===== config.mk =====
export PLATFORM = ihp-sg13g2
export DESIGN_NAME = verirq_controller_flat
export DESIGN_NICKNAME = d
export VERILOG_FILES = /design/src/rtl/verirq_pkg.sv /design/src/rtl/verbus.sv /design/src/rtl/verirq_priority_encoder.sv /design/src/rtl/verirq_controller.sv /design/src/flat_wrapper.sv
export SDC_FILE = /design/constraint.sdc
export NUM_CORES = 1
export LEC_CHECK = 0
export ABC_CLOCK_PERIOD_IN_PS = 1200
export BUFFER_PORTS_ARGS = -buffer_cell sg13g2_buf_2
export CAP_MARGIN = 20
export CORE_ASPECT_RATIO = 0.5
export CORE_MARGIN = 20
export CORE_UTILIZATION = 48
export CTS_CLUSTER_SIZE = 8
export DETAILED_ROUTE_END_ITERATION = 12
export GPL_ROUTABILITY_DRIVEN = 0
export GPL_TIMING_DRIVEN = 0
export HOLD_SLACK_MARGIN = 0.02
export PLACE_DENSITY_LB_ADDON = 0.15
export SLEW_MARGIN = 40
export SYNTH_ARGS = -nofsm -noshare
export SYNTH_HDL_FRONTEND = slang
export SYNTH_SLANG_ARGS = --single-unit

===== constraint.sdc =====
create_clock -name clk -period 1.2 [get_ports clk]
set_input_delay 0.06 -clock clk [delete_from_list [all_inputs] [get_ports clk]]
set_output_delay 0.06 -clock clk [all_outputs]
set_load 0.01 [all_outputs]

===== src/rtl/verirq_pkg.sv =====
// Shared types and byte-lane merge helpers for the verirq interrupt controller.
package verirq_pkg;

    typedef enum logic [2:0] {
        PENDING_ADDRESS    = 3'd0,
        ENABLE_ADDRESS     = 3'd1,
        EDGE_MODE_ADDRESS  = 3'd2,
        CLAIM_ADDRESS      = 3'd3,
        IN_SERVICE_ADDRESS = 3'd4
    } local_address_t;

    typedef enum logic {
        IDLE,
        CLAIMED
    } state_t;

    typedef logic [4:0] source_id_t;

    // Replace only the bytes selected by wstrobe.
    function automatic logic [31:0] write_into(input logic [31:0] old_value,
                                               input logic [31:0] wdata,
                                               input logic [3:0]  wstrobe);
        logic [31:0] merged;
        merged = old_value;
        for (int b = 0; b < 4; b++) begin
            if (wstrobe[b]) merged[8*b +: 8] = wdata[8*b +: 8];
        end
        return merged;
    endfunction

    // Clear bits written as 1 within the selected bytes.
    function automatic logic [31:0] clear_into(input logic [31:0] old_value,
                                               input logic [31:0] wdata,
                                               input logic [3:0]  wstrobe);
        logic [31:0] mask;
        mask = '0;
        for (int b = 0; b < 4; b++) begin
            if (wstrobe[b]) mask[8*b +: 8] = wdata[8*b +: 8];
        end
        return old_value & ~mask;
    endfunction

endpackage


===== src/rtl/verbus.sv =====
// Verbus register-access bundle; the responder drives rdata, ready and irq.
interface Verbus;
    logic        valid;
    logic [31:0] address;
    logic [3:0]  wstrobe;
    logic [31:0] wdata;
    logic [31:0] rdata;
    logic        ready;
    logic        irq;

    modport read_write_response (
        input  valid, address, wstrobe, wdata,
        output rdata, ready, irq
    );
endinterface


===== src/rtl/verirq_priority_encoder.sv =====
// Combinational priority pick: lowest set request index wins, reported as index+1.
module verirq_priority_encoder
    import verirq_pkg::*;
#(
    parameter int SOURCE_COUNT = 8
) (
    input  logic [SOURCE_COUNT-1:0] request_i,
    output logic                    valid_o,
    output source_id_t              id_o
);

    always_comb begin
        valid_o = 1'b0;
        id_o    = '0;
        for (int i = SOURCE_COUNT - 1; i >= 0; i--) begin
            if (request_i[i]) begin
                valid_o = 1'b1;
                id_o    = source_id_t'(i + 1);
            end
        end
    end

endmodule


===== src/rtl/verirq_controller.sv =====
// Interrupt controller: latches pending sources, masks them and runs claim/complete.
// irq follows registered state combinationally; bus.ready is always 1.
module verirq_controller
    import verirq_pkg::*;
#(
    parameter int SOURCE_COUNT        = 8,
    parameter int LOCAL_ADDRESS_WIDTH = 3
) (
    input  logic                    clk,
    input  logic                    reset,
    Verbus.read_write_response      bus,
    input  logic [SOURCE_COUNT-1:0] sources
);

    logic [SOURCE_COUNT-1:0] sources_q;
    logic [SOURCE_COUNT-1:0] pending_q,   pending_d;
    logic [SOURCE_COUNT-1:0] enable_q,    enable_d;
    logic [SOURCE_COUNT-1:0] edge_mode_q, edge_mode_d;
    state_t                  state_q,     state_d;
    source_id_t              claimed_id_q, claimed_id_d;

    logic [LOCAL_ADDRESS_WIDTH-1:0] local_address;
    logic                           read_access, write_access;
    logic                           candidate_vld;
    source_id_t                     candidate_id;
    logic                           claim_take, complete;
    logic [SOURCE_COUNT-1:0]        claim_mask, after_w1c, rise, in_service;
    logic                           unused_address_bits;

    assign local_address       = bus.address[2 +: LOCAL_ADDRESS_WIDTH];
    assign unused_address_bits = ^{bus.address[31:2+LOCAL_ADDRESS_WIDTH], bus.address[1:0]};
    assign read_access         = bus.valid && (bus.wstrobe == 4'b0000);
    assign write_access        = bus.valid && (bus.wstrobe != 4'b0000);
    assign rise                = sources & ~sources_q;

    verirq_priority_encoder #(.SOURCE_COUNT(SOURCE_COUNT)) u_priority_encoder (
        .request_i (pending_q & enable_q),
        .valid_o   (candidate_vld),
        .id_o      (candidate_id)
    );

    assign in_service = (state_q == CLAIMED)
                      ? (SOURCE_COUNT'(1) << (claimed_id_q - 5'd1)) : '0;

    always_comb begin
        claim_take = read_access && (local_address == LOCAL_ADDRESS_WIDTH'(CLAIM_ADDRESS))
                  && (state_q == IDLE) && candidate_vld;
        complete   = write_access && (local_address == LOCAL_ADDRESS_WIDTH'(CLAIM_ADDRESS))
                  && (state_q == CLAIMED)
                  && (write_into(32'(claimed_id_q), bus.wdata, bus.wstrobe) == 32'(claimed_id_q));
        claim_mask = claim_take ? (SOURCE_COUNT'(1) << (candidate_id - 5'd1)) : '0;

        after_w1c = pending_q;
        enable_d  = enable_q;
        edge_mode_d = edge_mode_q;
        if (write_access) begin
            if (local_address == LOCAL_ADDRESS_WIDTH'(PENDING_ADDRESS))
                after_w1c = SOURCE_COUNT'(clear_into(32'(pending_q), bus.wdata, bus.wstrobe));
            if (local_address == LOCAL_ADDRESS_WIDTH'(ENABLE_ADDRESS))
                enable_d = SOURCE_COUNT'(write_into(32'(enable_q), bus.wdata, bus.wstrobe));
            if (local_address == LOCAL_ADDRESS_WIDTH'(EDGE_MODE_ADDRESS))
                edge_mode_d = SOURCE_COUNT'(write_into(32'(edge_mode_q), bus.wdata, bus.wstrobe));
        end

        // New edges are OR-ed in last so they survive both W1C and a claim on the same bit.
        pending_d = (edge_mode_q & ((after_w1c & ~claim_mask) | rise))
                  | (~edge_mode_q & sources);

        state_d      = state_q;
        claimed_id_d = claimed_id_q;
        if (claim_take) begin
            state_d      = CLAIMED;
            claimed_id_d = candidate_id;
        end else if (complete) begin
            state_d      = IDLE;
            claimed_id_d = '0;
        end
    end

    always_ff @(posedge clk) begin
        if (reset) begin
            sources_q    <= '0;
            pending_q    <= '0;
            enable_q     <= '0;
            edge_mode_q  <= '0;
            state_q      <= IDLE;
            claimed_id_q <= '0;
        end else begin
            sources_q    <= sources;
            pending_q    <= pending_d;
            enable_q     <= enable_d;
            edge_mode_q  <= edge_mode_d;
            state_q      <= state_d;
            claimed_id_q <= claimed_id_d;
        end
    end

    always_comb begin
        bus.rdata = '0;
        case (local_address)
            LOCAL_ADDRESS_WIDTH'(PENDING_ADDRESS):    bus.rdata = 32'(pending_q);
            LOCAL_ADDRESS_WIDTH'(ENABLE_ADDRESS):     bus.rdata = 32'(enable_q);
            LOCAL_ADDRESS_WIDTH'(EDGE_MODE_ADDRESS):  bus.rdata = 32'(edge_mode_q);
            LOCAL_ADDRESS_WIDTH'(CLAIM_ADDRESS):
                bus.rdata = (state_q == IDLE) ? 32'(candidate_id) : 32'(claimed_id_q);
            LOCAL_ADDRESS_WIDTH'(IN_SERVICE_ADDRESS): bus.rdata = 32'(in_service);
            default:                                  bus.rdata = '0;
        endcase
    end

    assign bus.ready = 1'b1;
    assign bus.irq   = (state_q == IDLE) && candidate_vld;

endmodule


===== src/flat_wrapper.sv =====
// flat-port wrapper written by rule: the top's interface ports become plain ports
module verirq_controller_flat import verirq_pkg::*;
#(
    parameter int SOURCE_COUNT        = 8,
    parameter int LOCAL_ADDRESS_WIDTH = 3
)
  (clk, reset, sources, bus_valid, bus_address, bus_wstrobe, bus_wdata, bus_rdata, bus_ready, bus_irq);
  Verbus bus_i ();
  input  logic clk;
  input  logic reset;
  input  logic [SOURCE_COUNT-1:0] sources;
  input wire logic [$bits(bus_i.valid)-1:0] bus_valid;
  input wire logic [$bits(bus_i.address)-1:0] bus_address;
  input wire logic [$bits(bus_i.wstrobe)-1:0] bus_wstrobe;
  input wire logic [$bits(bus_i.wdata)-1:0] bus_wdata;
  output wire logic [$bits(bus_i.rdata)-1:0] bus_rdata;
  output wire logic [$bits(bus_i.ready)-1:0] bus_ready;
  output wire logic [$bits(bus_i.irq)-1:0] bus_irq;
  assign bus_i.valid = bus_valid;
  assign bus_i.address = bus_address;
  assign bus_i.wstrobe = bus_wstrobe;
  assign bus_i.wdata = bus_wdata;
  assign bus_rdata = bus_i.rdata;
  assign bus_ready = bus_i.ready;
  assign bus_irq = bus_i.irq;
  verirq_controller #(.SOURCE_COUNT(SOURCE_COUNT), .LOCAL_ADDRESS_WIDTH(LOCAL_ADDRESS_WIDTH)) u_core (.clk(clk), .reset(reset), .bus(bus_i), .sources(sources));
endmodule

===== ihp-sg13g2_excerpts/config.mk =====
# From ihp-sg13g2/config.mk (excerpt)
# The design's config.mk overrides what is set with ?=.
export DONT_USE_CELLS += \
sg13g2_lgcp_1 \
sg13g2_sighold \
sg13g2_slgcp_1 \
sg13g2_dfrbp_2
export IO_PLACER_V ?= Metal2
export IO_PLACER_H ?= Metal3
export MIN_ROUTING_LAYER    ?= Metal2
export MAX_ROUTING_LAYER    ?= Metal5

===== ihp-sg13g2_excerpts/tech.lef =====
# From ihp-sg13g2/lef/sg13g2_tech.lef (excerpt)
LAYER Metal1
  TYPE ROUTING ;
  DIRECTION HORIZONTAL ;
  PITCH 0.42 ;
  WIDTH 0.16 ;
END Metal1
LAYER Metal2
  TYPE ROUTING ;
  DIRECTION VERTICAL ;
  PITCH 0.48 ;
  WIDTH 0.20 ;
END Metal2
LAYER Metal3
  TYPE ROUTING ;
  DIRECTION HORIZONTAL ;
  PITCH 0.42 ;
  WIDTH 0.20 ;
END Metal3
LAYER Metal4
  TYPE ROUTING ;
  DIRECTION VERTICAL ;
  PITCH 0.48 ;
  WIDTH 0.20 ;
END Metal4
LAYER Metal5
  TYPE ROUTING ;
  DIRECTION HORIZONTAL ;
  PITCH 0.42 ;
  WIDTH 0.20 ;
END Metal5
# From ihp-sg13g2/lef/sg13g2_stdcell.lef (excerpt)
SITE CoreSite
  CLASS CORE ;
  SIZE 0.48 BY 3.78 ;
END CoreSite

===== ihp-sg13g2_excerpts/setRC.tcl =====
# From ihp-sg13g2/setRC.tcl (excerpt)
# kohm/um and pF/um, for estimates until the routed wires are extracted.
set_layer_rc -layer Metal2 -resistance 2.53519E-03 -capacitance 1.69121E-04
set_layer_rc -layer Metal3 -resistance 1.54329E-03 -capacitance 1.82832E-04
set_layer_rc -layer Metal4 -resistance 6.31424E-04 -capacitance 1.66454E-04
set_layer_rc -layer Metal5 -resistance 6.84051E-04 -capacitance 8.57431E-05
set_wire_rc -signal -resistance 2.07259E-03 -capacitance 1.73072E-04
set_wire_rc -clock -resistance 2.48603E-03 -capacitance 1.44812E-04

===== ihp-sg13g2_excerpts/cells.lib =====
/* Parts of the Liberty data used for synthesis and timing (excerpt, values as in the source).
   Cells: for some kinds of gate, the type with the most instances after synthesis of run 1. Some
   cells of the worst setup path after synthesis of run 1 are included. Delay tables are given for
   some arcs of that path, cut to the rows and columns near its slews and loads. Where several
   tables fit an arc's edges, the slowest sets its delay; tables that set no delay on this path are
   left out. Further tables are examples, with their first few index points only. Everything else is
   left out. */
/* ihp-sg13g2/lib/sg13g2_stdcell_typ_1p20V_25C.lib */
library (sg13g2_stdcell_typ_1p20V_25C) {
  delay_model : table_lookup;
  capacitive_load_unit (1,pf);
  leakage_power_unit : "1pW";
  time_unit : "1ns";
  voltage_unit : "1V";
  nom_temperature : 25;
  nom_voltage : 1.2;
  operating_conditions (sg13g2_stdcell_typ_1p20V_25C) {
    process : 1;
    temperature : 25;
    voltage : 1.2;
  }
  lu_table_template (TIMING_DELAY_7x7ds1) {
    variable_1 : input_net_transition;
    variable_2 : total_output_net_capacitance;
  }
  power_lut_template (passive_POWER_7x1ds1) {
    variable_1 : input_transition_time;
  }
  cell (sg13g2_a21o_1) {
    area : 12.7008;
    pin (X) {
      direction : "output";
      function : "((A1*A2)+B1)";
      max_capacitance : 0.3;
      timing () {
        related_pin : "A2";
        timing_sense : positive_unate;
        timing_type : combinational;
        when : "!B1";
        cell_fall (TIMING_DELAY_7x7ds1) {
          index_1 ("0.0186, 0.0966");
          index_2 ("0.001, 0.0234");
          values ( \
            "0.100553, 0.165033", \
            "0.131804, 0.196942" \
          );
        }
      }
    }
    pin (A1) {
      direction : "input";
      capacitance : 0.00271758;
    }
    pin (A2) {
      direction : "input";
      capacitance : 0.00280734;
    }
    pin (B1) {
      direction : "input";
      capacitance : 0.00263163;
    }
  }
  cell (sg13g2_a21oi_1) {
    area : 9.072;
    cell_leakage_power : 114.477;
    pin (Y) {
      direction : "output";
      function : "!((A1*A2)+B1)";
      max_capacitance : 0.3;
    }
    pin (A1) {
      direction : "input";
      capacitance : 0.00301392;
    }
    pin (A2) {
      direction : "input";
      capacitance : 0.00304949;
    }
    pin (B1) {
      direction : "input";
      capacitance : 0.00287829;
    }
  }
  cell (sg13g2_buf_1) {
    area : 7.2576;
    cell_leakage_power : 110.317;
    pin (X) {
      direction : "output";
      function : "A";
      max_capacitance : 0.3;
      timing () {
        related_pin : "A";
        timing_sense : positive_unate;
        timing_type : combinational;
        cell_rise (TIMING_DELAY_7x7ds1) {
          index_1 ("0.0186, 0.0966, 0.174");
          index_2 ("0.0234, 0.039");
          values ( \
            "0.115315, 0.158891", \
            "0.149228, 0.192875", \
            "0.170779, 0.214343" \
          );
        }
      }
    }
    pin (A) {
      direction : "input";
      capacitance : 0.00226339;
    }
  }
  cell (sg13g2_dfrbpq_1) {
    area : 48.9888;
    cell_leakage_power : 510.516;
    pin (Q) {
      direction : "output";
      function : "IQ";
      max_capacitance : 0.3;
    }
    pin (CLK) {
      direction : "input";
      capacitance : 0.00276968;
      internal_power () {
        rise_power (passive_POWER_7x1ds1) {
          index_1 ("0.0186, 0.0966, 0.174");
          values ( \
            "0.0110468, 0.0106605, 0.0106869" \
          );
        }
      }
    }
    pin (D) {
      direction : "input";
      capacitance : 0.00141962;
    }
    pin (RESET_B) {
      direction : "input";
      capacitance : 0.00508666;
    }
    ff (IQ,IQN) {
      clear : "RESET_B'";
      clocked_on : "CLK";
      next_state : "D";
    }
  }
  cell (sg13g2_nand2_1) {
    area : 7.2576;
    cell_leakage_power : 81.2456;
    pin (Y) {
      direction : "output";
      function : "!(A*B)";
      max_capacitance : 0.3;
    }
    pin (A) {
      direction : "input";
      capacitance : 0.00288593;
    }
    pin (B) {
      direction : "input";
      capacitance : 0.00297812;
    }
  }
  cell (sg13g2_nor2b_1) {
    area : 9.072;
    cell_leakage_power : 130.258;
    pin (Y) {
      direction : "output";
      function : "!(A+!B_N)";
      max_capacitance : 0.3;
    }
    pin (A) {
      direction : "input";
      capacitance : 0.00292348;
    }
    pin (B_N) {
      direction : "input";
      capacitance : 0.00226593;
    }
  }
  cell (sg13g2_nor4_2) {
    area : 21.7728;
    pin (Y) {
      direction : "output";
      function : "!(A+B+C+D)";
      max_capacitance : 0.6;
      timing () {
        related_pin : "B";
        timing_sense : negative_unate;
        timing_type : combinational;
        cell_rise (TIMING_DELAY_7x7ds1) {
          index_1 ("0.0186, 0.0966, 0.174");
          index_2 ("0.001, 0.0468");
          values ( \
            "0.106402, 0.381209", \
            "0.131772, 0.407908", \
            "0.148284, 0.429142" \
          );
        }
      }
    }
    pin (A) {
      direction : "input";
      capacitance : 0.00575888;
    }
    pin (B) {
      direction : "input";
      capacitance : 0.00571716;
    }
    pin (C) {
      direction : "input";
      capacitance : 0.00567206;
    }
    pin (D) {
      direction : "input";
      capacitance : 0.00553397;
    }
  }
  cell (sg13g2_or3_1) {
    area : 12.7008;
    pin (X) {
      direction : "output";
      function : "(A+B+C)";
      max_capacitance : 0.3;
      timing () {
        related_pin : "C";
        timing_sense : positive_unate;
        timing_type : combinational;
        cell_fall (TIMING_DELAY_7x7ds1) {
          index_1 ("0.0186, 0.0966");
          index_2 ("0.001, 0.0234");
          values ( \
            "0.11264, 0.18736", \
            "0.141305, 0.216676" \
          );
        }
      }
    }
    pin (A) {
      direction : "input";
      capacitance : 0.00259423;
    }
    pin (B) {
      direction : "input";
      capacitance : 0.00252763;
    }
    pin (C) {
      direction : "input";
      capacitance : 0.00240308;
    }
  }
}

The excerpt's cells in the synthesized netlist of run 1:

Instances and area
* nand2_1: count 43, total area 312.1 µm²
* dfrbpq_1: count 37, total area 1812.6 µm²
* buf_1: count 32, total area 232.2 µm²
* a21oi_1: count 28, total area 254.0 µm²
* nor2b_1: count 21, total area 190.5 µm²
* a21o_1: count 7, total area 88.9 µm²
* nor4_2: count 5, total area 108.9 µm²
* or3_1: count 1, total area 12.7 µm²
* other types (22): count 138, total area 1411.1 µm²
* total: count 312, total area 4423.0 µm²

Cell delays on the worst setup path before layout of run 1:

Ideal clock, no wire load.

* path type: flip-flop to flip-flop
* clock arrival at the launching flip-flop: 0.0000 ns

Arc by arc
* dfrbpq_1: pins CLK -> Q, edge in and out rise -> rise, slew at the input 0.0000 ns, fanout 2, load 0.0053 pF, cell delay 0.1598 ns, output arrival 0.1598 ns
* buf_1: pins A -> X, edge in and out rise -> rise, slew at the input 0.0336 ns, fanout 10, load 0.0348 pF, cell delay 0.1538 ns, output arrival 0.3136 ns
* nand2_1: pins A -> Y, edge in and out rise -> fall, slew at the input 0.1498 ns, fanout 1, load 0.0023 pF, cell delay 0.0692 ns, output arrival 0.3828 ns
* or3_1: pins C -> X, edge in and out fall -> fall, slew at the input 0.0496 ns, fanout 1, load 0.0057 pF, cell delay 0.1399 ns, output arrival 0.5227 ns
* nor4_2: pins B -> Y, edge in and out fall -> rise, slew at the input 0.0433 ns, fanout 2, load 0.0087 pF, cell delay 0.1610 ns, output arrival 0.6837 ns
* a21oi_2: pins A1 -> Y, edge in and out rise -> fall, slew at the input 0.1382 ns, fanout 4, load 0.0110 pF, cell delay 0.0998 ns, output arrival 0.7834 ns
* a21o_1: pins A2 -> X, edge in and out fall -> fall, slew at the input 0.0705 ns, fanout 1, load 0.0014 pF, cell delay 0.1226 ns, output arrival 0.9060 ns

* arrival time: 0.9060 ns
* required time: 1.0810 ns
* setup slack: 0.1750 ns

==> results of run 1 <==
-- worst max-delay path by stage --
stage / start / endpoint
5_1_grt: u_core.pending_q[2] / bus_rdata[3]
6_report: u_core.pending_q[1] / bus_rdata[3]
3_5_place_dp: reset / u_core.enable_q[7]
2_1_floorplan: u_core.state_q / u_core.claimed_id_q[0]
3_3_place_gp: u_core.pending_q[2] / bus_rdata[3]
4_1_cts: u_core.enable_q[2] / bus_rdata[3]
-- synth_stat cells, drive strengths merged --
| library cell | number | area [sq um] |
|---|---|---|
| o21ai | 18 | 163 |
| tielo | 1 | 7.26 |
| mux2 | 10 | 181 |
| tiehi | 1 | 7.26 |
| nand2 | 43 | 312 |
| nand3b | 1 | 12.7 |
| dfrbpq | 37 | 1810 |
| a21o | 7 | 88.9 |
| or2 | 1 | 9.07 |
| nand3 | 3 | 27.2 |
| nand2b | 11 | 99.8 |
| a21oi | 29 | 269 |
| nor4 | 17 | 240 |
| or3 | 1 | 12.7 |
| and2 | 4 | 36.3 |
| nor2b | 21 | 191 |
| xnor2 | 4 | 58.1 |
| nand4 | 12 | 131 |
| nor2 | 14 | 102 |
| inv | 12 | 65.3 |
| and4 | 3 | 43.5 |
| a221oi | 1 | 14.5 |
| nor3 | 9 | 81.6 |
| a22oi | 14 | 152 |
| buf | 38 | 307 |
-- cells by family (layout without fill, tap and decap cells) --
family,after synthesis,count (layout),share of synthesized area [%]
compound gates,69,69,15.5
xor+xnor,4,4,1.31
buf+inv,50,184,8.41
flops,37,37,41.0
mux,10,10,4.10
other cells,2,62,0.328
simple gates,140,140,29.3
-- where the power goes --
| part | internal, mW | switching, mW |
|---|---|---|
| Clock | 0.282 | 0.304 |
| Sequential | 1.70 | 0.0142 |
| Combinational | 0.130 | 0.155 |
-- metrics by stage --
stage          instance area, sq um  hold slack [ns]
6_report                       6280           0.0295
3_3_place_gp                   5380            0.224
3_5_place_dp                   5460            0.229
4_1_cts                        6060           0.0213
2_1_floorplan                  4860            0.159
5_1_grt                        6280           0.0214
-- flip-flops by register name, summed over array words and instances, names as in the netlist --
| name | flops |
|---|---|
| u_core.claimed_id_q | 4 |
| u_core.sources_q | 8 |
| u_core.state_q | 1 |
| u_core.pending_q | 8 |
| u_core.enable_q | 8 |
| u_core.edge_mode_q | 8 |
-- layout make-up --
cell class                      instances  area, sq um  area share [%]
Multi-Input combinational cell        223         2340            37.3
Sequential cell                        37         1830            29.1
Timing Repair Buffer                  124         1160            18.5
Tie cell                               62          450            7.17
Buffer                                 36          287            4.57
Clock buffer                            9          131            2.08
Inverter                               12         65.3            1.04
Clock inverter                          3         16.3           0.260
-- layer usage --
layer   up-vias  GRT usage [%]  part of all wire [%]
Metal4        6          0.102                   6.5
Metal1     1428              -                     -
Metal5        -              0                  0.19
Metal3      158           15.2                    50
Metal2     1276           20.4                    43
-- critical path: cells and delay by family (launching register included) --
family / cells / cell delay [ns]
multiplexers: 1 / 0.16
buffers and inverters: 1 / 0.12
AND/OR/NAND/NOR: 2 / 0.31
flip-flops: 1 / 0.19
AO/OA/AOI/OAI: 2 / 0.25
-- repair_timing --
item / 4_1_cts / 5_1_grt
hold buffers: 8 / 0
setup buffers: 37 / 20
endpoints found under the hold margin: 8 / 0
gates resized for setup: 26 / 20
pin swaps: 15 / 21
endpoints found under the setup margin: 25 / 31
gates cloned: 0 / 0
==> results.md, run 1 <==
* Status: complete, but fails checks
* Failing checks: negative setup slack
* Most frequent cells in the layout: sg13g2_buf_1 (77), sg13g2_buf_2 (71), sg13g2_nand2_1 (38), sg13g2_tiehi (38), sg13g2_dfrbpq_1 (29)
* Antenna-violating nets left at 0
* Number of nets in the finished design at roughly 580
* Crit path max fanout at 3
* Power density over cell area at ~400 nW/um^2
* Final number of hold-violating endpoints at 0
* Well-tap cell count at 0
* Hold Path Depth at 3
* Critical Path Max Stage Delay at around 0.19 ns
* Post-layout utilization of the core at between 70% and 80%
* Endpoint of the most critical register-to-register path: u_core.claimed_id_q[2]
* Largest net degree at the start of global routing at 9
* Number of top-level pins at around 110
* Routed vias at ~2,900
* Total standard cell area after synthesis at about 4400 sq um
* Most common cell after layout, fill and taps aside: sg13g2_buf_1
* Tmin final at approximately 1.3 ns
* Cell Count Post-Placement at 440
* MaxCap Viol Count at 0
* Reg-to-reg startpoint: u_core.pending_q[1]
* IR drop worst, VDD at between 4 and 5 mV
* Port Buf Inserts at 57
* Layout-stage area growth over the synthesis result at 41.9%
* Half-perimeter wire length after detailed placement at ~9.4 mm
* Setup clock skew after layout at roughly 0.0095 ns
* Number of antenna violations at the first check in global routing at 0
* Clock-pin slew on the worst setup and hold paths at 0.05 ns
* Worst Tran Pin Value at ~0.48 ns
* Mean instance size in the synthesized netlist at approximately 14 sq um
* GRT Total Usage at 8.73%
* Total global routing overflow at 0
* Metal3 wire len at between 6 and 7 mm
* Synthesis warning total at 1
* Pre-antenna DRT Iters at 5
* Worst setup slack after placement at -0.274 ns
* Setup repair after global routing missed its margin: yes
* Fin crit share at 111%
* Number of setup violations in the final report at 18
* Class of the tightest hold or removal check: input port to flop
* Pwr Total at ~2.6 mW
* Floorplan Core Area at slightly below 9000 sq um
* Die height at roughly 110 um
* Type of the worst setup path: flop to output pin
* Routed length on Metal2 at 5.45 mm
* Number of pins with negative max-slew slack in the final report at 0
* Leakage power at about 190 nW
* CP Data Required Time at approximately 1.1 ns
* # rows at 17
* Total routed wirelength at 12.6 mm
* Endpoint kind of the worst setup timing path: output pin
* Starting Density at 50.9%
* Sum Neg Setup Slack at -0.938 ns
* Residual DRC count at 0
* Clock tree from TritonCTS: built
* Data arrival at the endpoint of the critical path at roughly 1.3 ns
* Number of clock sinks at 37
* Sink of the worst hold path: u_core.edge_mode_q[6]
* Die Outline Area at 19,000 sq um
* Register-to-register setup slack at -0.07 ns
* Inserted Diodes at 0
* Clock latency on the worst-skew pair at between 0.2 and 0.25 ns
* Count of different cell masters after synthesis at 30
* DR WL Metal4 at 820 um
* Cts bufs inserted at 9
* Clock tree root driver cell: sg13g2_buf_4
* Number of max-fanout violations in the final report at 0
* Slowest library cell on the worst path: sg13g2_dfrbpq_2
* Worst min-delay path startpoint: bus_wdata[6]
* Crit path launch type: flop
* Rel. slew slack at 81.0%
* Count of filler cells inserted in the layout at 422
* Share of final-layout standard cells stronger than drive strength 1 at 23.5%
* Ratio of routed vias to standard cells at about 5.7
* Maximum buffer depth of the clock tree at 2
* Routed length per instance at approximately 25 um
* Filler-free cell count of the finished design at roughly 510
* Number of register bits inferred by synthesis at 37
* First-pass GRT wire length at 18.4 mm
* Cells along the critical path: a22oi_1 > and2_1 > nand4_1 > mux2_1 > o21ai_1 > buf_2
* Max H-tree Level at 3
* Highest clock rate at about 750 MHz
* Count of mapped cells out of synthesis at 312
* Die width at between 150 and 200 um
* Depth of the worst register-to-register path at 8
* Final critical-path setup slack at -0.126 ns
* Via count of the first global-routing pass at ~2,700
* Initial detailed-routing violation count at 258
* Sequential share of the synthesized area at 41.0%
Note: power is estimated with default switching activity, not from simulation.
==> inputs of run 2 (changes only) <==
--- a/config.mk
+++ b/config.mk
@@ -5,6 +5,7 @@
 export SDC_FILE = /design/constraint.sdc
 export NUM_CORES = 1
 export LEC_CHECK = 0
+export ABC_AREA = 1
 export ABC_CLOCK_PERIOD_IN_PS = 1200
 export BUFFER_PORTS_ARGS = -buffer_cell sg13g2_buf_2
 export CAP_MARGIN = 20
==> run 2 against run 1 <==
The run still ends with negative setup slack unresolved. Clock-buffer cell count did not move. Largest power group unchanged. Global-route usage fell by 0.12 points. Wire length fell by 5.7%.
==> results.md, run 2 <==
* Status: complete, but fails checks
* Failing checks: negative setup slack
* Half-perimeter wire length after detailed placement at about 9.4 mm
* Count of different cell masters after synthesis at 28
* Number of antenna violations at the first check in global routing at 0
* IR drop worst, VDD at 6.42 mV
* Layout-stage area growth over the synthesis result at 34.4%
* Inserted Diodes at 0
* Mean instance size in the synthesized netlist at 12.7 sq um
* Clock latency on the worst-skew pair at between 0.2 and 0.25 ns
* Clock tree root driver cell: sg13g2_buf_4
* Number of max-fanout violations in the final report at 0
* Most common cell after layout, fill and taps aside: sg13g2_buf_2
* Initial detailed-routing violation count at between 200 and 250
* Sequential share of the synthesized area at approximately two fifths
* Port Buf Inserts at 58
* Combinational family with the most area after synthesis: simple AND/OR/NAND/NOR gates
* Final number of hold-violating endpoints at 0
* Most frequent cells in the layout: sg13g2_buf_2 (61), sg13g2_nand2_1 (59), sg13g2_buf_1 (50), sg13g2_inv_1 (45), sg13g2_tiehi (38)
* Worst setup slack after placement at -0.107 ns
* Starting Density at around half
* Clock tree from TritonCTS: built
* Clock network fraction of total power at around 23%
* Tmin final at 1.25 ns
* Highest clock rate at 800 MHz
* Final critical-path setup slack at -0.0506 ns
* Endpoint kind of the worst setup timing path: output pin
* Parity-gate share of the synthesized area counting xor and xnor cells at less than 1%
* Synth top area cells: sg13g2_dfrbpq_1 (41%), sg13g2_nand2_1 (11%), sg13g2_o21ai_1 (7.0%)
* Slowest library cell on the worst path: sg13g2_dfrbpq_2
* Cell Count Post-Placement at between 400 and 500
* First-pass GRT wire length at around 18 mm
* Type of the worst setup path: flop to output pin
* # rows at 17
* Synthesis warning total at 1
* Die Outline Area at between 15,000 and 20,000 sq um
* Routed length per instance at between 20 and 25 um
* Filler-free cell count of the finished design at ~510
* Multiplexer area fraction after synthesis at 0%
* Data arrival at the endpoint of the critical path at approximately 1.2 ns
* CP Data Required Time at 1.14 ns
* Leakage power at 201 nW
* Setup clock skew after layout at ~0.0084 ns
* Antenna-violating nets left at 0
* Internal power contribution at between 2 and 2.5 mW
* Critical Path Max Stage Delay at about 0.23 ns
* Number of register bits inferred by synthesis at 37
* Die width at ~180 um
* MaxCap Viol Count at 0
* Leading post-synthesis cells by instance count: sg13g2_nand2_1 (66), sg13g2_inv_1 (45), sg13g2_dfrbpq_1 (37), sg13g2_o21ai_1 (34), sg13g2_a21oi_1 (33)
* Class of the tightest hold or removal check: input port to flop
* Via count of the first global-routing pass at approximately 2,800
* Residual DRC count at 0
* Share of final-layout standard cells stronger than drive strength 1 at between 20 and 25%
* Die height at approximately 110 um
* Switching power summed over all nets at 0.484 mW
* Total routed wirelength at 11.9 mm
* Cts bufs inserted at 9
* Crit path launch type: flop
* Number of top-level pins at between 100 and 150
* Share of total power in combinational logic at about a tenth
* Cells along the critical path: inv_8 > nor4_2 > buf_2 > inv_4 > a21oi_2 > nand4_1 > nand4_1 > buf_2
* Worst Tran Pin Value at about 0.47 ns
* Maximum buffer depth of the clock tree at 2
* Number of pins with negative max-slew slack in the final report at 0
* Fraction of the mapped netlist area in compound gates at between 15 and 20%
* Final design area excluding fillers at about 6000 sq um
* Number of clock sinks at 37
* GRT Total Usage at 8.61%
* Ratio of routed vias to standard cells at about 5.4
* Well-tap cell count at 0
* Total global routing overflow at 0
* Largest net degree at the start of global routing at 9
* Total standard cell area after synthesis at about 4400 sq um
* Routed vias at around 2,800
* Switching Fraction at around a fifth
* Crit path max fanout at 4
* Placed cell area at roughly 5400 sq um
* Count of mapped cells out of synthesis at 350
* Clock-pin slew on the worst setup and hold paths at approximately 0.050 ns
* Number of setup violations in the final report at 8
* Floorplan Core Area at roughly 8700 sq um
* Power density over cell area at 436 nW/um^2
* Top-area cell type share of the netlist area at 40.9%
* Commonest register cell after synthesis: sg13g2_dfrbpq_1
* Cell with the most instances after synthesis: sg13g2_nand2_1
* Rel. slew slack at about four fifths
* Fin crit share at 104%
* Pre-antenna DRT Iters at 4
* Sequential fraction of design power at between 60% and 70%
* Setup repair after global routing missed its margin: yes
* Simple-gate share of the synthesized area at between 30 and 40%
* Cell family with the largest share of critical-path delay: simple AND/OR/NAND/NOR gates
* Max H-tree Level at 3
* Post-synthesis cell type with the largest combined area: sg13g2_dfrbpq_1
* Number of nets in the finished design at 589
* Number of buffers and inverters on the critical path at 4
-- run 2: path summary, 6_finish.rpt --
check                            from                     to  slack [ns]  depth (start not counted)
setup reg to reg  u_core.pending_q[3]    u_core.pending_q[4]       -0.03                         11
setup / recovery       u_core.state_q           bus_rdata[5]       -0.05                          8
hold reg to reg    u_core.enable_q[2]     u_core.enable_q[2]        0.30                          2
hold / removal           bus_wdata[0]  u_core.edge_mode_q[0]        0.07                          3
-- run 2: through the flow --
stage               power [mW]  hold WS [ns]  TNS, ns  util [%]
finish                    2.59        0.0722   -0.197      68.5
global route              2.68        0.0591    -1.60      68.5
CTS                       2.58        0.0621  -0.0997      67.9
detailed placement        1.97         0.227   -0.879      62.6
global placement          1.96         0.221  -0.0632      62.0
floorplan                 1.86         0.122        0         -
-- run 2: kinds of logic after synthesis --
kind of cell / Yosys count
compound gates: 74
xor+xnor: 2
buf+inv: 83
flops: 37
other cells: 2
simple gates: 152
-- run 2: per-layer routing --
layer	GRT usage (%)	vias up	routed length (um)
Metal1	-	1419	-
Metal2	19.5	1213	5090
Metal4	0.204	4	753
Metal5	0.111	-	69
Metal3	15.3	133	5970
-- run 2: power by group through the flow --
| stage | Combinational (mW) | Clock, mW | Sequential (mW) |
|---|---|---|---|
| 6_report | 0.269 | 0.598 | 1.73 |
| 3_3_place_gp | 0.219 | 0 | 1.74 |
| 3_5_place_dp | 0.231 | 0 | 1.74 |
| 4_1_cts | 0.253 | 0.599 | 1.72 |
| 2_1_floorplan | 0.126 | 0 | 1.74 |
| 5_1_grt | 0.295 | 0.656 | 1.73 |
-- run 2: worst min-delay path: stages --
cell            delay (ns)
sg13g2_buf_2          0.09
sg13g2_o21ai_1        0.10
sg13g2_a21oi_1        0.03
-- run 2: cell type report --
cell class	count	area [sq um]
repair buffers	90	842
inverters	52	327
plain buffers	30	221
flip-flops and latches	37	1830
clock buffers	9	131
fillers	450	2740
multi-input cells	228	2130
clock inverters	3	16.3
tie cells	62	450
-- run 2: repair_timing --
| item | in CTS | in global routing |
|---|---|---|
| hold endpoints to repair | 8 | 0 |
| pin swaps | 7 | 9 |
| hold buffers | 9 | 0 |
| setup buffers | 12 | 5 |
| resized for setup | 28 | 10 |
| setup endpoints to repair | 13 | 22 |
==> inputs of run 3 (changes only) <==
--- a/config.mk
+++ b/config.mk
@@ -7,7 +7,7 @@
 export LEC_CHECK = 0
 export ABC_AREA = 1
 export ABC_CLOCK_PERIOD_IN_PS = 1200
-export BUFFER_PORTS_ARGS = -buffer_cell sg13g2_buf_2
+export BUFFER_PORTS_ARGS = -buffer_cell sg13g2_buf_1
 export CAP_MARGIN = 20
 export CORE_ASPECT_RATIO = 0.5
 export CORE_MARGIN = 20
==> run 3 against run 2 <==
The run still ends with negative setup slack unresolved. Clock power down 3%. Wire length up 3.2%. Clock-buffer cell count unchanged. Cell count up 2.2%. Register-to-register slack worse by 0.04 ns. Maximum frequency down 2.4%. Largest power group unchanged.
==> results.md, run 3 (synthesis results as in run 2) <==
* Floorplan Core Area at 8700 sq um
* Highest clock rate at around 780 MHz
* Cells along the critical path: inv_8 > nor4_2 > inv_2 > buf_1 > nor3_2 > nand3_1 > nand4_1 > buf_2
* Clock latency on the worst-skew pair at 0.23 ns
* Endpoint of the most critical register-to-register path: u_core.claimed_id_q[0]
* Critical Path Max Stage Delay at ~0.23 ns
* IR drop worst, VDD at between 10 and 15 mV
* Well-tap cell count at 0
* Die width at between 150 and 200 um
* Worst Tran Pin Value at between 0.4 and 0.5 ns
* Endpoint kind of the worst setup timing path: output pin
* Number of setup violations in the final report at 13
* Final number of hold-violating endpoints at 0
* Final design area excluding fillers at between 5000 and 6000 sq um
* Status: complete, but fails checks
* Ratio of routed vias to standard cells at around 5.3
* Clock tree from TritonCTS: built
* Layout-stage area growth over the synthesis result at 35.3%
* Routed vias at 2,790
* Power density over cell area at ~430 nW/um^2
* Data arrival at the endpoint of the critical path at between 1 and 1.5 ns
* Rel. slew slack at 80.6%
* Inserted Diodes at 0
* Share of final-layout standard cells stronger than drive strength 1 at between 15 and 20%
* Most common cell after layout, fill and taps aside: sg13g2_buf_1
* Total routed wirelength at 12.3 mm
* Number of top-level pins at 113
* Port Buf Inserts at between 50 and 60
* Cts bufs inserted at 9
* Count of filler cells inserted in the layout at about 450
* Half-perimeter wire length after detailed placement at 9.55 mm
* First-pass GRT wire length at ~18 mm
* Reg-to-reg startpoint: u_core.enable_q[5]
* Register-to-register setup slack at -0.07 ns
* Clock tree root driver cell: sg13g2_buf_4
* Total global routing overflow at 0
* Number of nets in the finished design at 600
* Number of antenna violations at the first check in global routing at 0
* Via count of the first global-routing pass at 2,699
* Maximum buffer depth of the clock tree at 2
* Die height at between 100 and 150 um
* Largest net degree at the start of global routing at 9
* Fin crit share at 107%
* Setup repair after global routing missed its margin: yes
* Cell family with the largest share of critical-path delay: simple AND/OR/NAND/NOR gates
* CP Data Required Time at between 1 and 1.5 ns
* Starting Density at between 50% and 60%
* Area of combinational cells with multiple inputs at roughly 2200 sq um
* Depth of the worst register-to-register path at 13
* Number of buffers and inverters on the critical path at 4
* # rows at 17
* Sequential cell area at ~1800 sq um
* Setup clock skew after layout at approximately 0.008 ns
* Type of the worst setup path: flop to output pin
* Pre-antenna DRT Iters at 4
* Crit path launch type: flop
* Capturing instance or port of the critical path: bus_rdata[6]
* Die Outline Area at about 19,000 sq um
* Placed cell area at 5340 sq um
* Crit path max fanout at 4
* Final critical-path setup slack at -0.0819 ns
* MaxCap Viol Count at 0
* GRT Total Usage at approximately 8.6%
* Max H-tree Level at 3
* Clock-pin slew on the worst setup and hold paths at ~0.040 ns
* Stages on worst setup path at 8
* Worst setup path start: u_core.state_q
* Antenna-violating nets left at 0
* Routed length per instance at 23.5 um
* Post-layout utilization of the core at slightly below 70%
* Leakage power at a little under 200 nW
* Residual DRC count at 0
* Initial detailed-routing violation count at 175
* Class of the tightest hold or removal check: input port to flop
* Slowest library cell on the worst path: sg13g2_dfrbpq_2
* Number of clock sinks at 37
* Most frequent cells in the layout: sg13g2_buf_1 (106), sg13g2_nand2_1 (54), sg13g2_inv_1 (43), sg13g2_tiehi (38), sg13g2_o21ai_1 (34)
* Number of max-fanout violations in the final report at 0
* Tmin final at 1.28 ns
* Number of pins with negative max-slew slack in the final report at 0
* Failing checks: negative setup slack
## run 3: cell types whose count changed in the layout (fill, tap and decap cells not counted), moves of 2 or more
cell	previous run	this run
sg13g2_buf_2	61	14
sg13g2_inv_1	45	43
sg13g2_buf_1	50	106
sg13g2_dfrbpq_1	25	27
sg13g2_inv_2	5	7
sg13g2_nand2_2	17	22
sg13g2_dfrbpq_2	12	10
sg13g2_nand2_1	59	54
## run 3: power by group
part / internal (mW) / switching [mW] / total, mW
clock network: 0.282 / 0.300 / 0.583
logic: 0.105 / 0.154 / 0.258
registers: 1.71 / 0.0172 / 1.73
total: 2.10 / 0.471 / 2.57
## run 3: area by class of cell
| cell class | instances | area share, % |
|---|---|---|
| Buffer | 30 | 3.69 |
| Clock buffer | 9 | 2.18 |
| Clock inverter | 3 | 0.272 |
| Inverter | 52 | 5.51 |
| Multi-Input combinational cell | 228 | 36.1 |
| Sequential cell | 37 | 30.5 |
| Tie cell | 62 | 7.51 |
| Timing Repair Buffer | 101 | 14.2 |
## run 3: how the worst min path moves through the flow
stage / start / end / slack (ns) / cells after the start
floorplan: reset / u_core.sources_q[0] / 0.12 / 1
global placement: sources[3] / u_core.sources_q[3] / 0.22 / 2
detailed placement: sources[3] / u_core.sources_q[3] / 0.23 / 2
CTS: reset / u_core.sources_q[0] / 0.02 / 2
global route: reset / u_core.sources_q[0] / 0.06 / 2
finish: reset / u_core.sources_q[0] / 0.07 / 2
## run 3: per-stage QoR
| step | total power, mW | std cells | hold WS, ns | setup TNS, ns | setup WS [ns] |
|---|---|---|---|---|---|
| 2_1_floorplan | 1.86 | 410 | 0.122 | 0 | 0.221 |
| 3_3_place_gp | 1.94 | 468 | 0.221 | -0.183 | -0.0652 |
| 3_5_place_dp | 1.95 | 475 | 0.227 | -1.39 | -0.138 |
| 4_1_cts | 2.55 | 509 | 0.0216 | -0.231 | -0.0590 |
| 5_1_grt | 2.66 | 522 | 0.0584 | -1.96 | -0.159 |
| 6_report | 2.57 | 522 | 0.0701 | -0.512 | -0.0819 |
## run 3: repair_timing
item                                    CTS  global route
endpoints found under the setup margin   14            22
setup buffers                            13            15
hold buffers                             10             0
cloned                                    0             0
gates resized for setup                  35            21
endpoints found under the hold margin     8             0
pin swaps                                 9            23
## run 3: per-layer routing
layer | vias to the layer above | track usage [%] | routed length, um
Metal2 | 1216 | 19.8 | 5530
Metal1 | 1441 | - | -
Metal4 | 6 | 0.332 | 642
Metal3 | 127 | 15.1 | 6030
Metal5 | - | 0 | 64
